$ cat src/rtl/baud_rate_pkg.sv
// baud_rate_pkg: shared helpers for the baud-rate enable generator.
//   OVERSAMPLE_DEFAULT : default receive oversampling factor
//   clog2()            : bits needed to hold values 0..v-1 (minimum 1)
//   div_round()        : integer divide rounded to nearest, ties rounding up
package baud_rate_pkg;

  localparam int unsigned OVERSAMPLE_DEFAULT = 16;

  function automatic int unsigned clog2(input longint unsigned v);
    int unsigned     w;
    longint unsigned x;
    w = 0;
    x = 1;
    while (x < v) begin
      x = x << 1;
      w++;
    end
    return (w == 0) ? 1 : w;
  endfunction

  // round(num/den) with ties up == floor((2*num + den) / (2*den))
  function automatic longint unsigned div_round(input longint unsigned num,
                                                input longint unsigned den);
    if (den == 0) return 0;
    return (2 * num + den) / (2 * den);
  endfunction

endpackage

$ cat src/rtl/baud_tick_gen.sv
// baud_tick_gen: single free-running enable-pulse generator.
//   Macro BAUD_FRAC_ACC_EN selects a phase accumulator (params STEP, FREQUENCY);
//   otherwise an integer divider (param DIV) is built.
// Ports:
//   i_clk  : system clock, rising edge
//   i_rst  : synchronous active-high reset
//   o_tick : registered one-cycle enable pulse
module baud_tick_gen
  import baud_rate_pkg::*;
#(
`ifdef BAUD_FRAC_ACC_EN
  parameter int unsigned STEP      = 1,
  parameter int unsigned FREQUENCY = 2
`else
  parameter int unsigned DIV       = 2
`endif
) (
  input  logic i_clk,
  input  logic i_rst,
  output logic o_tick
);

  logic r_tick;

`ifdef BAUD_FRAC_ACC_EN
  // Accumulator stays below FREQUENCY, so acc+STEP never exceeds FREQUENCY+STEP.
  localparam int unsigned AW = clog2(64'(FREQUENCY) + 64'(STEP) + 64'd1);
  localparam logic [AW-1:0] A_STEP = AW'(STEP);
  localparam logic [AW-1:0] A_FREQ = AW'(FREQUENCY);

  logic [AW-1:0] r_acc;
  logic [AW-1:0] w_sum;

  always_comb begin
    w_sum = r_acc + A_STEP;
  end

  always_ff @(posedge i_clk) begin
    if (i_rst) begin
      r_acc  <= '0;
      r_tick <= 1'b0;
    end else if (w_sum >= A_FREQ) begin
      r_acc  <= w_sum - A_FREQ;
      r_tick <= 1'b1;
    end else begin
      r_acc  <= w_sum;
      r_tick <= 1'b0;
    end
  end
`else
  localparam int unsigned     CW   = clog2(64'(DIV));
  localparam logic [CW-1:0]   LAST = CW'(DIV - 1);

  logic [CW-1:0] r_cnt;

  always_ff @(posedge i_clk) begin
    if (i_rst) begin
      r_cnt  <= '0;
      r_tick <= 1'b0;
    end else if (r_cnt == LAST) begin
      r_cnt  <= '0;
      r_tick <= 1'b1;
    end else begin
      r_cnt  <= r_cnt + CW'(1);
      r_tick <= 1'b0;
    end
  end
`endif

  assign o_tick = r_tick;

endmodule

$ cat src/rtl/baud_rate_en.sv
// baud_rate_en: transmit bit-rate and receive oversample enable generator.
//   Macro BAUD_FRAC_ACC_EN: when defined, both generators are exact-average
//   phase accumulators; otherwise rounded integer dividers.
// Ports:
//   clk      : system clock, rising edge
//   rst      : synchronous active-high reset
//   tx_bd_en : one-cycle pulse at BAUD_RATE
//   rx_bd_en : one-cycle pulse at BAUD_RATE*OVERSAMPLE
module baud_rate_en
  import baud_rate_pkg::*;
#(
  parameter int unsigned BAUD_RATE  = 115200,
  parameter int unsigned FREQUENCY  = 100000000,
  parameter int unsigned OVERSAMPLE = OVERSAMPLE_DEFAULT
) (
  input  logic clk,
  input  logic rst,
  output logic tx_bd_en,
  output logic rx_bd_en
);

  localparam longint unsigned DIV_RX =
    div_round(64'(FREQUENCY), 64'(BAUD_RATE) * 64'(OVERSAMPLE));

  if (BAUD_RATE == 0 || FREQUENCY == 0 || OVERSAMPLE == 0) begin : g_bad_param
    $error("baud_rate_en: BAUD_RATE, FREQUENCY and OVERSAMPLE must be non-zero");
  end else if (DIV_RX < 2) begin : g_bad_div
    $error("baud_rate_en: receive divisor below 2 (FREQUENCY too low for BAUD_RATE*OVERSAMPLE)");
  end

`ifdef BAUD_FRAC_ACC_EN
  localparam longint unsigned STEP_TX = 64'(BAUD_RATE);
  localparam longint unsigned STEP_RX = 64'(BAUD_RATE) * 64'(OVERSAMPLE);

  baud_tick_gen #(.STEP(32'(STEP_TX)), .FREQUENCY(FREQUENCY)) u_tx_gen (
    .i_clk  (clk),
    .i_rst  (rst),
    .o_tick (tx_bd_en)
  );

  baud_tick_gen #(.STEP(32'(STEP_RX)), .FREQUENCY(FREQUENCY)) u_rx_gen (
    .i_clk  (clk),
    .i_rst  (rst),
    .o_tick (rx_bd_en)
  );
`else
  localparam longint unsigned DIV_TX = div_round(64'(FREQUENCY), 64'(BAUD_RATE));

  baud_tick_gen #(.DIV(32'(DIV_TX))) u_tx_gen (
    .i_clk  (clk),
    .i_rst  (rst),
    .o_tick (tx_bd_en)
  );

  baud_tick_gen #(.DIV(32'(DIV_RX))) u_rx_gen (
    .i_clk  (clk),
    .i_rst  (rst),
    .o_tick (rx_bd_en)
  );
`endif

endmodule

$ cat config.mk
export PLATFORM = ihp-sg13g2
export DESIGN_NAME = baud_rate_en
export DESIGN_NICKNAME = d
export VERILOG_FILES = /design/src/rtl/baud_rate_pkg.sv /design/src/rtl/baud_tick_gen.sv /design/src/rtl/baud_rate_en.sv
export SDC_FILE = /design/constraint.sdc
export NUM_CORES = 1
export LEC_CHECK = 0
export BUFFER_PORTS_ARGS = -buffer_cell sg13g2_buf_1
export CORE_AREA = 18 18 81 84
export CTS_BUF_LIST = sg13g2_buf_4 sg13g2_buf_8 sg13g2_buf_16
export DETAILED_ROUTE_END_ITERATION = 6
export DIE_AREA = 0 0 99 102
export SLEW_MARGIN = 40
export SYNTH_ARGS = -nofsm -noshare
export SYNTH_HDL_FRONTEND = slang
export SYNTH_SLANG_ARGS = --single-unit
$ cat constraint.sdc
create_clock -name clk -period 0.9 [get_ports clk]
set_clock_uncertainty 0.1 [all_clocks]
set_input_delay 0.09 -clock clk [delete_from_list [all_inputs] [get_ports clk]]
set_output_delay 0.09 -clock clk [all_outputs]
set_load 0.03 [all_outputs]
# After elaboration in Yosys (flattened, before gate mapping)
# Index checks and enable logic that the tools add are counted.
[word_totals]
regBits = 18
elab_cells = 12
[op_classes]
eq_ne = 2
n_reduce_logical = 2
addsub = 2
muxes = 2
[op_table]
columns = ["cell", "count"]
rows = [
  ["10-bit by 1-bit adder with 10-bit output, second input constant", 1],
  ["10-bit == test, second input constant", 1],
  ["6-bit by 1-bit adder with 6-bit output, second input constant", 1],
  ["6-bit == test, second input constant", 1],
  ["2-bit OR reduction", 2],
  ["1-bit two-way mux", 2],
]

# Depth between registers and ports, before layout
# Gate-level depths: netlist of the first run.
[depth]
word_depth = 2
depth_mapped = 4
depth_no_buf = 4

# Cells and area by module
# Synthesis of the first run repeated with hierarchy kept, for this count alone.
[hier_totals]
hier_cells = 85
area_unflattened_um2 = 1556.8
[modules_own_cells]
columns = ["mod", "area_each_um2", "instances", "cells_each"]
rows = [
  ["baud_tick_gen (u_tx_gen)", 929.0, 1, 50],
  ["baud_tick_gen (u_rx_gen)", 627.8, 1, 35],
]

# Worst setup path before layout of the first run
# OpenSTA, ideal clock, no wires.
[synth_timing]
path_type = "reg-to-reg"
start = "register u_tx_gen.r_cnt[2]"
end = "register u_tx_gen.r_cnt[9]"
stages_incl_launch_ff = 5
period_less_slack_ps = 890
arrival_time_ps = 669
slack_ps = 10
setup_ps = 120
path_cell_list = "dfrbpq_1 nand4_1 nor3_1 xnor2_1 nor2_1"
[synth_between]
elab_chain_len = 2
[synth_lines]
columns = ["element", "line_no", "source"]
rows = [
  ["start, declared", "baud_tick_gen.sv:54", "logic [CW-1:0] r_cnt;"],
  ["start signal, assigned", "baud_tick_gen.sv:64", "r_cnt <= r_cnt + CW'(1);"],
  ["parallel branches: the longest is 2 deep, another holds 10-bit by 1-bit adder with 10-bit output", "n/a", ""],
]
# Parallel ways; which one is timed is not known.
# A chain may end at the register's enable or synchronous reset.

# Worst setup path after layout of the first run
[layout_timing]
start = "register u_tx_gen.r_cnt[2]"
end = "register u_tx_gen.r_cnt[8]"
# Same word-level chain as after synthesis.

==> impl_metrics.env, run 1 <==
export IMPL_dieArea_um2=10100
export IMPL_leakage_uw=0.133
export IMPL_route_metal3_wl_um=816
export IMPL_synthXorXnorAreaFrac_pct=12.6
export IMPL_fill_cells=236
export IMPL_drc=0
export IMPL_yosysWarnings=1
export IMPL_die_w_um=99
export IMPL_globalplace_congestion=0.451
export IMPL_wl_per_cell_um=17.7
export IMPL_drv_cap=0
export IMPL_place_hpwl_mm=1.62
export IMPL_path_depth=5
export IMPL_clk_pin_slew_ns=0.04
export IMPL_routed_via_count=680
export IMPL_violations="negative setup slack"
export IMPL_fin_setup_tns_ns=-0.432
export IMPL_die_y_um=102
export IMPL_slew_headroom_pct=94.1
export IMPL_r2r_cells=5
export IMPL_hold_class="in2reg"
export IMPL_synth_comb_area_leader="simple AND/OR/NAND/NOR gates"
export IMPL_cp_start_kind="register"
export IMPL_period_needed_ns=0.964
export IMPL_cts_tree="done"
export IMPL_synth_cell_types=17
export IMPL_via_per_inst=5.04
export IMPL_peakVddDrop_mv=4.24
export IMPL_synthSimpleGateAreaFrac_pct=26.7
export IMPL_grt_antenna_before_repair=0
export IMPL_status="finished, violations left"
export IMPL_dpl_worst_slack_ns=-0.0588
export IMPL_netlist_area_um2=1500
export IMPL_tap_cell_count=0
export IMPL_core_area_um2=4010
export IMPL_hold_start="rst"
export IMPL_cts_root_buf="buf_4"
export IMPL_num_nets_final=137
export IMPL_synthToLayoutAreaGrowth_pct=34.5
export IMPL_rsz0062_at_grt="yes"
export IMPL_wl_metal4_um=74
export IMPL_critical_path_class="reg2reg"
export IMPL_crit_required_ns=0.87
export IMPL_grt_use_total_pct=3.65
export IMPL_grt_max_degree=9
export IMPL_drt_total_wl_mm=2.39
export IMPL_finalWorstSetupSlack_ns=-0.0643
export IMPL_fp_row_count=17
export IMPL_grt_pass1_vias=676
export IMPL_finalHoldViolations=0
export IMPL_r2r_start="u_tx_gen.r_cnt[2]$_SDFF_PP0_"
export IMPL_max_stage_delay_ns=0.20
export IMPL_metal2Wirelength_mm=1.50
export IMPL_synth_seq_cells=18
export IMPL_place_area_um2=1780
export IMPL_port_buffers=3
export IMPL_numCtsBuffers=5
export IMPL_crit_slowest_cell="dfrbpq_2"
export IMPL_crit_chain="nand4_1 -> buf_2 -> nor3_2 -> xnor2_1 -> nor2_1"
export IMPL_end_kind="register"
export IMPL_r2r_setup_slack_ns=-0.06
export IMPL_yosysSeqAreaShare_pct=58.9
export IMPL_postCtsHoldBufs=0
export IMPL_clockBufferDepth=2
export IMPL_grt_pass1_wl_mm=3.82
export IMPL_n_antenna_cell=0
export IMPL_cts_sinks=18
export IMPL_ant_nets=0
export IMPL_seq_area_um2=904
export IMPL_drive_gt1_share_pct=22.2
export IMPL_start_util_pct=37.3
export IMPL_multi_input_area_um2=639
export IMPL_reg2reg_to="u_tx_gen.r_cnt[8]$_SDFF_PP0_"
export IMPL_endpoint="u_tx_gen.r_cnt[8]$_SDFF_PP0_"
export IMPL_dr_pass1_iters=4
export IMPL_power_density_nw_per_um2=790
export IMPL_insertion_delay_ns=0.18
export IMPL_synthCells=78
export IMPL_tightest_slew_ns=0.148
export IMPL_grt_overflow_total=0
export IMPL_first_iter_violations=31
export IMPL_critPathArrivalTime_ns=0.93
export IMPL_cp_top_family="simple AND/OR/NAND/NOR gates"
export IMPL_drv_slew=0
export IMPL_crit_path_start="u_tx_gen.r_cnt[2]$_SDFF_PP0_"
export IMPL_finalSetupViolations=8
export IMPL_drv_fanout=0
export IMPL_finalCritPeriodShare_pct=107
export IMPL_clock_fmax_mhz=1040
export IMPL_synth_compound_area_share_pct=0.970
export IMPL_worst_path_buf_inv=1
export IMPL_synthMuxAreaShare_pct=0
export IMPL_io_pins=4
export IMPL_htreeDepth=2
export IMPL_final_area_um2=2010
export IMPL_avgSynthCellArea_um2=19.2
export IMPL_path_max_fanout=3
[worst min path at each step]
stage / end / cells after the start
floorplan: u_rx_gen.r_cnt[0]$_SDFF_PP0_ / 1
global placement: u_rx_gen.r_cnt[0]$_SDFF_PP0_ / 2
detailed placement: u_rx_gen.r_cnt[0]$_SDFF_PP0_ / 2
CTS: u_rx_gen.r_cnt[0]$_SDFF_PP0_ / 2
global route: u_rx_gen.r_cnt[0]$_SDFF_PP0_ / 2
finish: u_rx_gen.r_cnt[0]$_SDFF_PP0_ / 2
[cell families (layout without fill, tap and decap cells)]
group	count (synthesis)	count (layout)
flip-flops	18	18
AO/OA/AOI/OAI	1	1
AND/OR/NAND/NOR	44	44
other	1	18
buffers and inverters	1	41
XOR/XNOR	13	13
[cell usage in the layout (no fill, tap or decap), types with 2 or more instances in the layout]
master,netlist,final
and2_1,3,3
and4_1,2,2
buf_1,0,29
buf_2,0,3
buf_4,0,6
dfrbpq_1,18,6
dfrbpq_2,0,12
inv_1,1,3
nand2_1,5,5
nand3_1,4,4
nand4_1,5,5
nor2_1,16,14
nor2_2,0,2
nor2b_2,0,2
nor3_2,0,3
tiehi,1,18
xnor2_1,7,7
xor2_1,6,6
[cell type report]
| class | count | share of cell area [%] |
|---|---|---|
| Inverter | 1 | 0.270 |
| Sequential cell | 18 | 44.9 |
| Multi-Input combinational cell | 58 | 31.7 |
| Clock buffer | 5 | 3.60 |
| Tie cell | 18 | 6.49 |
| Timing Repair Buffer | 33 | 12.5 |
| Clock inverter | 2 | 0.541 |
[synth_stat cells]
| master | instances | area, µm² |
|---|---|---|
| a221oi_1 | 1 | 14.5 |
| and2_1 | 3 | 27.2 |
| and4_1 | 2 | 29.0 |
| dfrbpq_1 | 18 | 882 |
| inv_1 | 1 | 5.44 |
| nand2_1 | 5 | 36.3 |
| nand2b_1 | 1 | 9.07 |
| nand2b_2 | 1 | 14.5 |
| nand3_1 | 4 | 36.3 |
| nand4_1 | 5 | 54.4 |
| nor2_1 | 16 | 116 |
| nor2b_1 | 3 | 27.2 |
| nor3_1 | 3 | 27.2 |
| nor4_2 | 1 | 21.8 |
| tiehi | 1 | 7.26 |
| xnor2_1 | 7 | 102 |
| xor2_1 | 6 | 87.1 |
[power by group]
part	internal, µW	switching [µW]	total (µW)
clock network	211	188	399
logic	27.3	36.6	63.9
registers	1110	14.9	1130
total	1350	240	1590
[metal layers]
metal	GRT usage [%]	part of all wire, %	up-vias
Metal5	0	0	-
Metal4	0.0470	3.1	0
Metal3	4.53	34	19
Metal2	10.7	63	290
Metal1	-	-	371
[what timing repair did]
action,4_1_cts,5_1_grt
endpoints found under the hold margin,0,0
setup buffers,3,8
resized for setup,12,10
endpoints found under the setup margin,11,14
pin swaps,7,9
[state kept, by name, indices dropped and copies added (netlist names)]
name             count
u_tx_gen.o_tick      1
u_rx_gen.o_tick      1
u_tx_gen.r_cnt      10
u_rx_gen.r_cnt       6
[through the flow]
stage / hold slack (ns) / power [µW] / utilization (%) / std cells
3_3_place_gp: 0.213 / 1190 / 44.4 / 117
2_1_floorplan: 0.0429 / 1170 / - / 95
4_1_cts: 0.00428 / 1590 / 47.9 / 127
5_1_grt: 0.0163 / 1650 / 50.2 / 135
3_5_place_dp: 0.202 / 1190 / 44.4 / 117
6_report: 0.0136 / 1590 / 50.2 / 135
(Power assumes the default switching activity.)
==> run 2, diff against run 1 <==
- SYNTH_HIERARCHICAL: unset -> 1
==> run 2 against run 1 <==
Effect of this change:
- the flow still finishes with violations (negative setup slack)
- via count is 3.2% lower
- utilization is 0.86 points lower
- critical path depth increased by 1
- critical path type unchanged
- largest cell class unchanged
- highest routed layer unchanged
==> impl_metrics.env, run 2 <==
export IMPL_status="finished, violations left"
export IMPL_violations="negative setup slack"
export IMPL_final_common_cell="buf_1"
export IMPL_end_kind="register"
export IMPL_numCtsBuffers=5
export IMPL_die_y_um=102
export IMPL_drc=0
export IMPL_io_pins=4
export IMPL_top_register="u_tx_gen/r_cnt"
export IMPL_globalplace_congestion=0.436
export IMPL_finalWorstSetupSlack_ns=-0.0103
export IMPL_netlist_area_um2=1560
export IMPL_path_max_fanout=4
export IMPL_crit_path_start="u_tx_gen/r_cnt[4]$_SDFF_PP0_"
export IMPL_tap_cell_count=0
export IMPL_crit_chain="buf_1 -> nand3_1 -> buf_2 -> nor3_2 -> xnor2_1 -> nor2_1"
export IMPL_start_util_pct=38.8
export IMPL_drv_fanout=0
export IMPL_tightest_slew_ns=0.199
export IMPL_finalSetupViolations=1
export IMPL_fill_cells=235
export IMPL_num_nets_final=135
export IMPL_fp_row_count=17
export IMPL_drv_slew=0
export IMPL_port_buffers=3
export IMPL_dieArea_um2=10100
export IMPL_yosysTopAreaCellShare_pct=56.6
export IMPL_synth_common_cells="18 x dfrbpq_1, 14 x nor2_1, 7 x xnor2_1, 6 x nand3_1"
export IMPL_critPathArrivalTime_ns=0.88
export IMPL_crit_slowest_cell="dfrbpq_2"
export IMPL_multi_input_area_um2=650
export IMPL_clockBufferDepth=2
export IMPL_first_iter_violations=31
export IMPL_finalCritPeriodShare_pct=101
export IMPL_grt_overflow_total=0
export IMPL_synth_flop_cell="dfrbpq_1"
export IMPL_via_per_inst=4.95
export IMPL_yosys_top_cells_area="dfrbpq_1 57%, nor2_1 6.5%, xnor2_1 6.5%"
export IMPL_ant_nets=0
export IMPL_grt_pass1_vias=637
export IMPL_die_w_um=99
export IMPL_grt_pass1_wl_mm=3.53
export IMPL_grt_max_degree=9
export IMPL_clk_pin_slew_ns=0.04
export IMPL_synth_top_area_cell="dfrbpq_1"
export IMPL_cts_tree="done"
export IMPL_dpl_worst_slack_ns=-0.0594
export IMPL_hold_path_end="u_tx_gen/o_tick$_SDFF_PP0_"
export IMPL_r2r_start="u_tx_gen/r_cnt[4]$_SDFF_PP0_"
export IMPL_drive_gt1_share_pct=17.3
export IMPL_period_needed_ns=0.910
export IMPL_avgSynthCellArea_um2=18.3
export IMPL_dr_pass1_iters=4
export IMPL_synth_cell_types=24
export IMPL_reg_top3="u_tx_gen/r_cnt (10), u_rx_gen/r_cnt (6)"
export IMPL_peakVddDrop_mv=4.97
export IMPL_r2r_cells=6
export IMPL_slew_headroom_pct=92.1
export IMPL_yosysWarnings=5
export IMPL_hold_class="in2reg"
export IMPL_finalHoldViolations=0
export IMPL_n_antenna_cell=0
export IMPL_cp_start_kind="register"
export IMPL_core_area_um2=4010
export IMPL_grt_antenna_before_repair=0
export IMPL_final_cell_mix="24 x buf_1, 18 x tiehi, 13 x nor2_1, 10 x dfrbpq_1, 8 x dfrbpq_2"
export IMPL_insertion_delay_ns=0.19
export IMPL_power_uw=1590
export IMPL_postCtsHoldBufs=0
export IMPL_drt_total_wl_mm=2.14
export IMPL_cts_root_buf="buf_4"
export IMPL_wl_per_cell_um=16.1
export IMPL_seq_area_um2=896
export IMPL_hold_start="rst"
export IMPL_synth_most_common_cell="dfrbpq_1"
export IMPL_crit_required_ns=0.87
export IMPL_critical_path_class="reg2reg"
export IMPL_synthCells=85
export IMPL_reg2reg_to="u_tx_gen/r_cnt[8]$_SDFF_PP0_"
export IMPL_synthToLayoutAreaGrowth_pct=27.2
export IMPL_fin_util_pct=49.4
export IMPL_power_density_nw_per_um2=802
export IMPL_place_hpwl_mm=1.57
export IMPL_drv_cap=0
export IMPL_largest_reg_flops=10
export IMPL_clock_fmax_mhz=1100
export IMPL_yosysSeqAreaShare_pct=56.6
export IMPL_leakage_uw=0.134
export IMPL_grt_use_total_pct=3.31
export IMPL_cts_sinks=18
export IMPL_finalNonFillerCells=133
export IMPL_synth_seq_cells=18
export IMPL_routed_via_count=658
export IMPL_r2r_setup_slack_ns=-0.01
export IMPL_max_stage_delay_ns=0.20
export IMPL_htreeDepth=2
export IMPL_hold_path_cell_count=3
export IMPL_rsz0062_at_grt="yes"
export IMPL_place_inst=121
run 2: changes by cell type in the layout (fill, tap and decap cells not counted), sizes merged, moves of 2 or more:
cell	previous run	this run
nor2	16	14
and2	3	1
nand3	4	6
inv	3	7
nand4	5	2
o21ai	0	3
buf	38	31
run 2: cell families (layout without fill, tap and decap cells):
| kind of cell | count (synthesis) | after routing | share of synthesized area [%] |
|---|---|---|---|
| other | 2 | 18 | 0.932 |
| XOR/XNOR | 12 | 12 | 11.2 |
| AO/OA/AOI/OAI | 5 | 5 | 3.50 |
| buffers and inverters | 6 | 38 | 2.68 |
| flip-flops | 18 | 18 | 56.6 |
| AND/OR/NAND/NOR | 42 | 42 | 25.1 |
run 2: worst max-delay path by stage:
stage / slack (ns) / depth (start not counted) / to
6_report: -0.01 / 6 / u_tx_gen/r_cnt[8]$_SDFF_PP0_
5_1_grt: -0.06 / 5 / u_tx_gen/r_cnt[9]$_SDFF_PP0_
4_1_cts: -0.00001 / 4 / u_tx_gen/r_cnt[8]$_SDFF_PP0_
3_5_place_dp: -0.06 / 4 / u_tx_gen/r_cnt[9]$_SDFF_PP0_
3_3_place_gp: -0.03 / 4 / u_tx_gen/r_cnt[8]$_SDFF_PP0_
2_1_floorplan: 0.02 / 4 / u_tx_gen/r_cnt[9]$_SDFF_PP0_
run 2: area by class of cell:
cell class                      instances  area share, %
Tie cell                               18           6.60
Clock buffer                            5           3.67
Clock inverter                          2          0.550
Inverter                                5           1.37
Timing Repair Buffer                   26           9.72
Sequential cell                        18           45.3
Multi-Input combinational cell         59           32.8
run 2: worst max-delay path: cells and delay by family (launching register included):
| family | cells | cell delay, ns |
|---|---|---|
| DFF | 1 | 0.20 |
| xor gates and xnor gates | 1 | 0.11 |
| and+or+nand+nor | 3 | 0.21 |
| buffers and inverters | 2 | 0.17 |
run 2: metal layers:
metal / vias up / wire (µm) / GRT usage, %
Metal1: 377 / - / -
Metal2: 271 / 1290 / 9.07
Metal5: - / 0 / 0
Metal3: 10 / 816 / 4.61
Metal4: 0 / 27 / 0
run 2: through the flow:
step	TNS [ns]	hold WS (ns)	instance area, µm²
after floorplan	0	0.0429	1670
after global placement	-0.234	0.206	1810
after detailed placement	-0.413	0.216	1810
after CTS	-0.0000125	0.0793	1960
after global routing	-0.370	0.116	1980
final	-0.0103	0.0912	1980
run 2: what timing repair did:
action                     CTS  global route
pin swaps                    6             9
setup buffers                3             2
resized for setup           11             3
setup endpoints to repair    8            10
run 2: report_power, final:
part           switching, µW  internal, µW
sequential              14.5          1110
combinational           36.0          31.2
clock                    184           211
total                    235          1350
==> run 3, diff against run 2 <==
- CELL_PAD_IN_SITES_DETAIL_PLACEMENT: unset -> 0
- CELL_PAD_IN_SITES_GLOBAL_PLACEMENT: unset -> 1
- PLACE_DENSITY_LB_ADDON: unset -> 0.1
==> run 3 against run 2 <==
Effect of this change:
- power grew 0.23%
- final cell count is 2.3% higher
- worst setup slack got worse by 0.024 ns
- register-to-register slack got worse by 0.02 ns
- sequential power about the same
- final area up 0.55%
- critical path type unchanged
- the flow still finishes with violations (negative setup slack)
- global-route usage up 0.46 points
- hold slack worse by 0.0022 ns
- via count up 3.0%
==> impl_metrics.env, run 3 (synthesized netlist as in run 2, its figures left out) <==
export IMPL_status="finished, violations left"
export IMPL_violations="negative setup slack"
export IMPL_numCtsBuffers=5
export IMPL_hold_class="in2reg"
export IMPL_clock_fmax_mhz=1070
export IMPL_finalWorstSetupSlack_ns=-0.0342
export IMPL_clk_pin_slew_ns=0.04
export IMPL_final_cell_mix="26 x buf_1, 18 x tiehi, 14 x nor2_1, 12 x dfrbpq_1"
export IMPL_final_area_um2=1990
export IMPL_drt_total_wl_mm=2.39
export IMPL_r2r_start="u_tx_gen/r_cnt[4]$_SDFF_PP0_"
export IMPL_n_antenna_cell=0
export IMPL_reg2reg_to="u_tx_gen/r_cnt[5]$_SDFF_PP0_"
export IMPL_wl_per_cell_um=17.6
export IMPL_place_area_um2=1820
export IMPL_insertion_delay_ns=0.19
export IMPL_grt_max_degree=9
export IMPL_grt_pass1_vias=685
export IMPL_dieArea_um2=10100
export IMPL_critical_path_class="reg2reg"
export IMPL_place_hpwl_mm=1.66
export IMPL_core_area_um2=4010
export IMPL_grt_use_total_pct=3.77
export IMPL_htreeDepth=2
export IMPL_die_w_um=99
export IMPL_top_register="u_tx_gen/r_cnt"
export IMPL_finalSetupViolations=8
export IMPL_die_y_um=102
export IMPL_fill_cells=239
export IMPL_finalHoldViolations=0
export IMPL_hold_path_end="u_tx_gen/o_tick$_SDFF_PP0_"
export IMPL_fp_row_count=17
export IMPL_period_needed_ns=0.934
export IMPL_critPathArrivalTime_ns=0.90
export IMPL_power_density_nw_per_um2=800
export IMPL_start_util_pct=38.8
export IMPL_num_nets_final=138
export IMPL_reg_top3="u_tx_gen/r_cnt (10), u_rx_gen/r_cnt (6)"
export IMPL_grt_pass1_wl_mm=3.94
export IMPL_ant_nets=0
export IMPL_path_max_fanout=8
export IMPL_cp_start_kind="register"
export IMPL_drv_slew=0
export IMPL_r2r_setup_slack_ns=-0.03
export IMPL_cts_sinks=18
export IMPL_slew_headroom_pct=91.9
export IMPL_final_common_cell="buf_1"
export IMPL_crit_required_ns=0.87
export IMPL_grt_antenna_before_repair=0
export IMPL_clockBufferDepth=2
export IMPL_tap_cell_count=0
export IMPL_hold_start="rst"
export IMPL_tightest_slew_ns=0.202
export IMPL_finalCritPeriodShare_pct=104
export IMPL_grt_overflow_total=0
export IMPL_via_per_inst=4.99
export IMPL_cts_tree="done"
export IMPL_drive_gt1_share_pct=14.7
export IMPL_drv_cap=0
export IMPL_leakage_uw=0.133
export IMPL_rsz0062_at_grt="yes"
export IMPL_peakVddDrop_mv=6.86
export IMPL_hold_path_cell_count=3
export IMPL_power_uw=1590
export IMPL_postCtsHoldBufs=0
export IMPL_drv_fanout=0
export IMPL_end_kind="register"
export IMPL_dr_pass1_iters=4
export IMPL_fin_util_pct=49.6
export IMPL_routed_via_count=678
export IMPL_first_iter_violations=25
export IMPL_drc=0
export IMPL_io_pins=4
export IMPL_largest_reg_flops=10
export IMPL_r2r_cells=4
export IMPL_globalplace_congestion=0.439
export IMPL_synthToLayoutAreaGrowth_pct=27.9
export IMPL_cts_root_buf="buf_4"
export IMPL_port_buffers=3
==> run 3: changes by cell type in the layout (fill, tap and decap cells not counted), sizes merged <==
cell  previous run  this run
buf             31        34
==> run 3: worst max path at each step <==
| stage | from | end | slack (ns) | cells past startpoint |
|---|---|---|---|---|
| floorplan | u_tx_gen/r_cnt[1]$_SDFF_PP0_ | u_tx_gen/r_cnt[9]$_SDFF_PP0_ | 0.02 | 4 |
| global placement | u_tx_gen/r_cnt[4]$_SDFF_PP0_ | u_tx_gen/r_cnt[9]$_SDFF_PP0_ | -0.05 | 5 |
| detailed placement | u_tx_gen/r_cnt[2]$_SDFF_PP0_ | u_tx_gen/r_cnt[6]$_SDFF_PP0_ | -0.06 | 3 |
| CTS | u_tx_gen/r_cnt[0]$_SDFF_PP0_ | u_tx_gen/r_cnt[9]$_SDFF_PP0_ | -0.01 | 5 |
| global route | u_tx_gen/r_cnt[4]$_SDFF_PP0_ | u_tx_gen/r_cnt[8]$_SDFF_PP0_ | -0.08 | 6 |
| finish | u_tx_gen/r_cnt[4]$_SDFF_PP0_ | u_tx_gen/r_cnt[5]$_SDFF_PP0_ | -0.03 | 4 |
==> run 3: stage by stage <==
stage / hold WS [ns] / cells / worst slack (ns) / TNS [ns]
after floorplan: 0.0429 / 101 / 0.0227 / 0
after global placement: 0.216 / 122 / -0.0524 / -0.180
after detailed placement: 0.225 / 122 / -0.0573 / -0.406
after CTS: 0.0874 / 133 / -0.00966 / -0.0141
after global routing: 0.106 / 136 / -0.0837 / -0.590
final: 0.0890 / 136 / -0.0342 / -0.188
==> run 3: routing by layer <==
| layer | share of wire [%] | wire length [µm] | GRT usage (%) | up-vias |
|---|---|---|---|---|
| Metal5 | 0 | 0 | 0 | - |
| Metal4 | 2.4 | 58 | 0 | 0 |
| Metal3 | 43 | 1030 | 5.98 | 9 |
| Metal2 | 55 | 1310 | 9.40 | 290 |
| Metal1 | - | - | - | 379 |
==> run 3: critical path, stage by stage (launching register included) <==
cell	delay, ns
dfrbpq_2	0.19
buf_1	0.07
nor4_1	0.18
a21o_2	0.22
nor2_1	0.06
==> run 3: area by class of cell <==
| cell class | instances | area [µm²] | area share, % |
|---|---|---|---|
| flip-flops and latches | 18 | 893 | 44.8 |
| multi-input cells | 59 | 635 | 31.9 |
| repair buffers | 29 | 221 | 11.1 |
| tie cells | 18 | 131 | 6.56 |
| clock buffers | 5 | 72.6 | 3.65 |
| inverters | 5 | 27.2 | 1.37 |
| clock inverters | 2 | 10.9 | 0.547 |
==> run 3: report_power, final <==
group	internal [µW]	switching, µW
logic	31.5	37.6
registers	1110	15.0
clock network	211	187
total	1350	240
==> run 3: timing repair <==
item | 4_1_cts | 5_1_grt
pin swaps | 9 | 6
setup endpoints to repair | 8 | 10
resized for setup | 7 | 4
setup buffers | 4 | 3
endpoints found under the hold margin | 0 | 0
cloned | 0 | 0
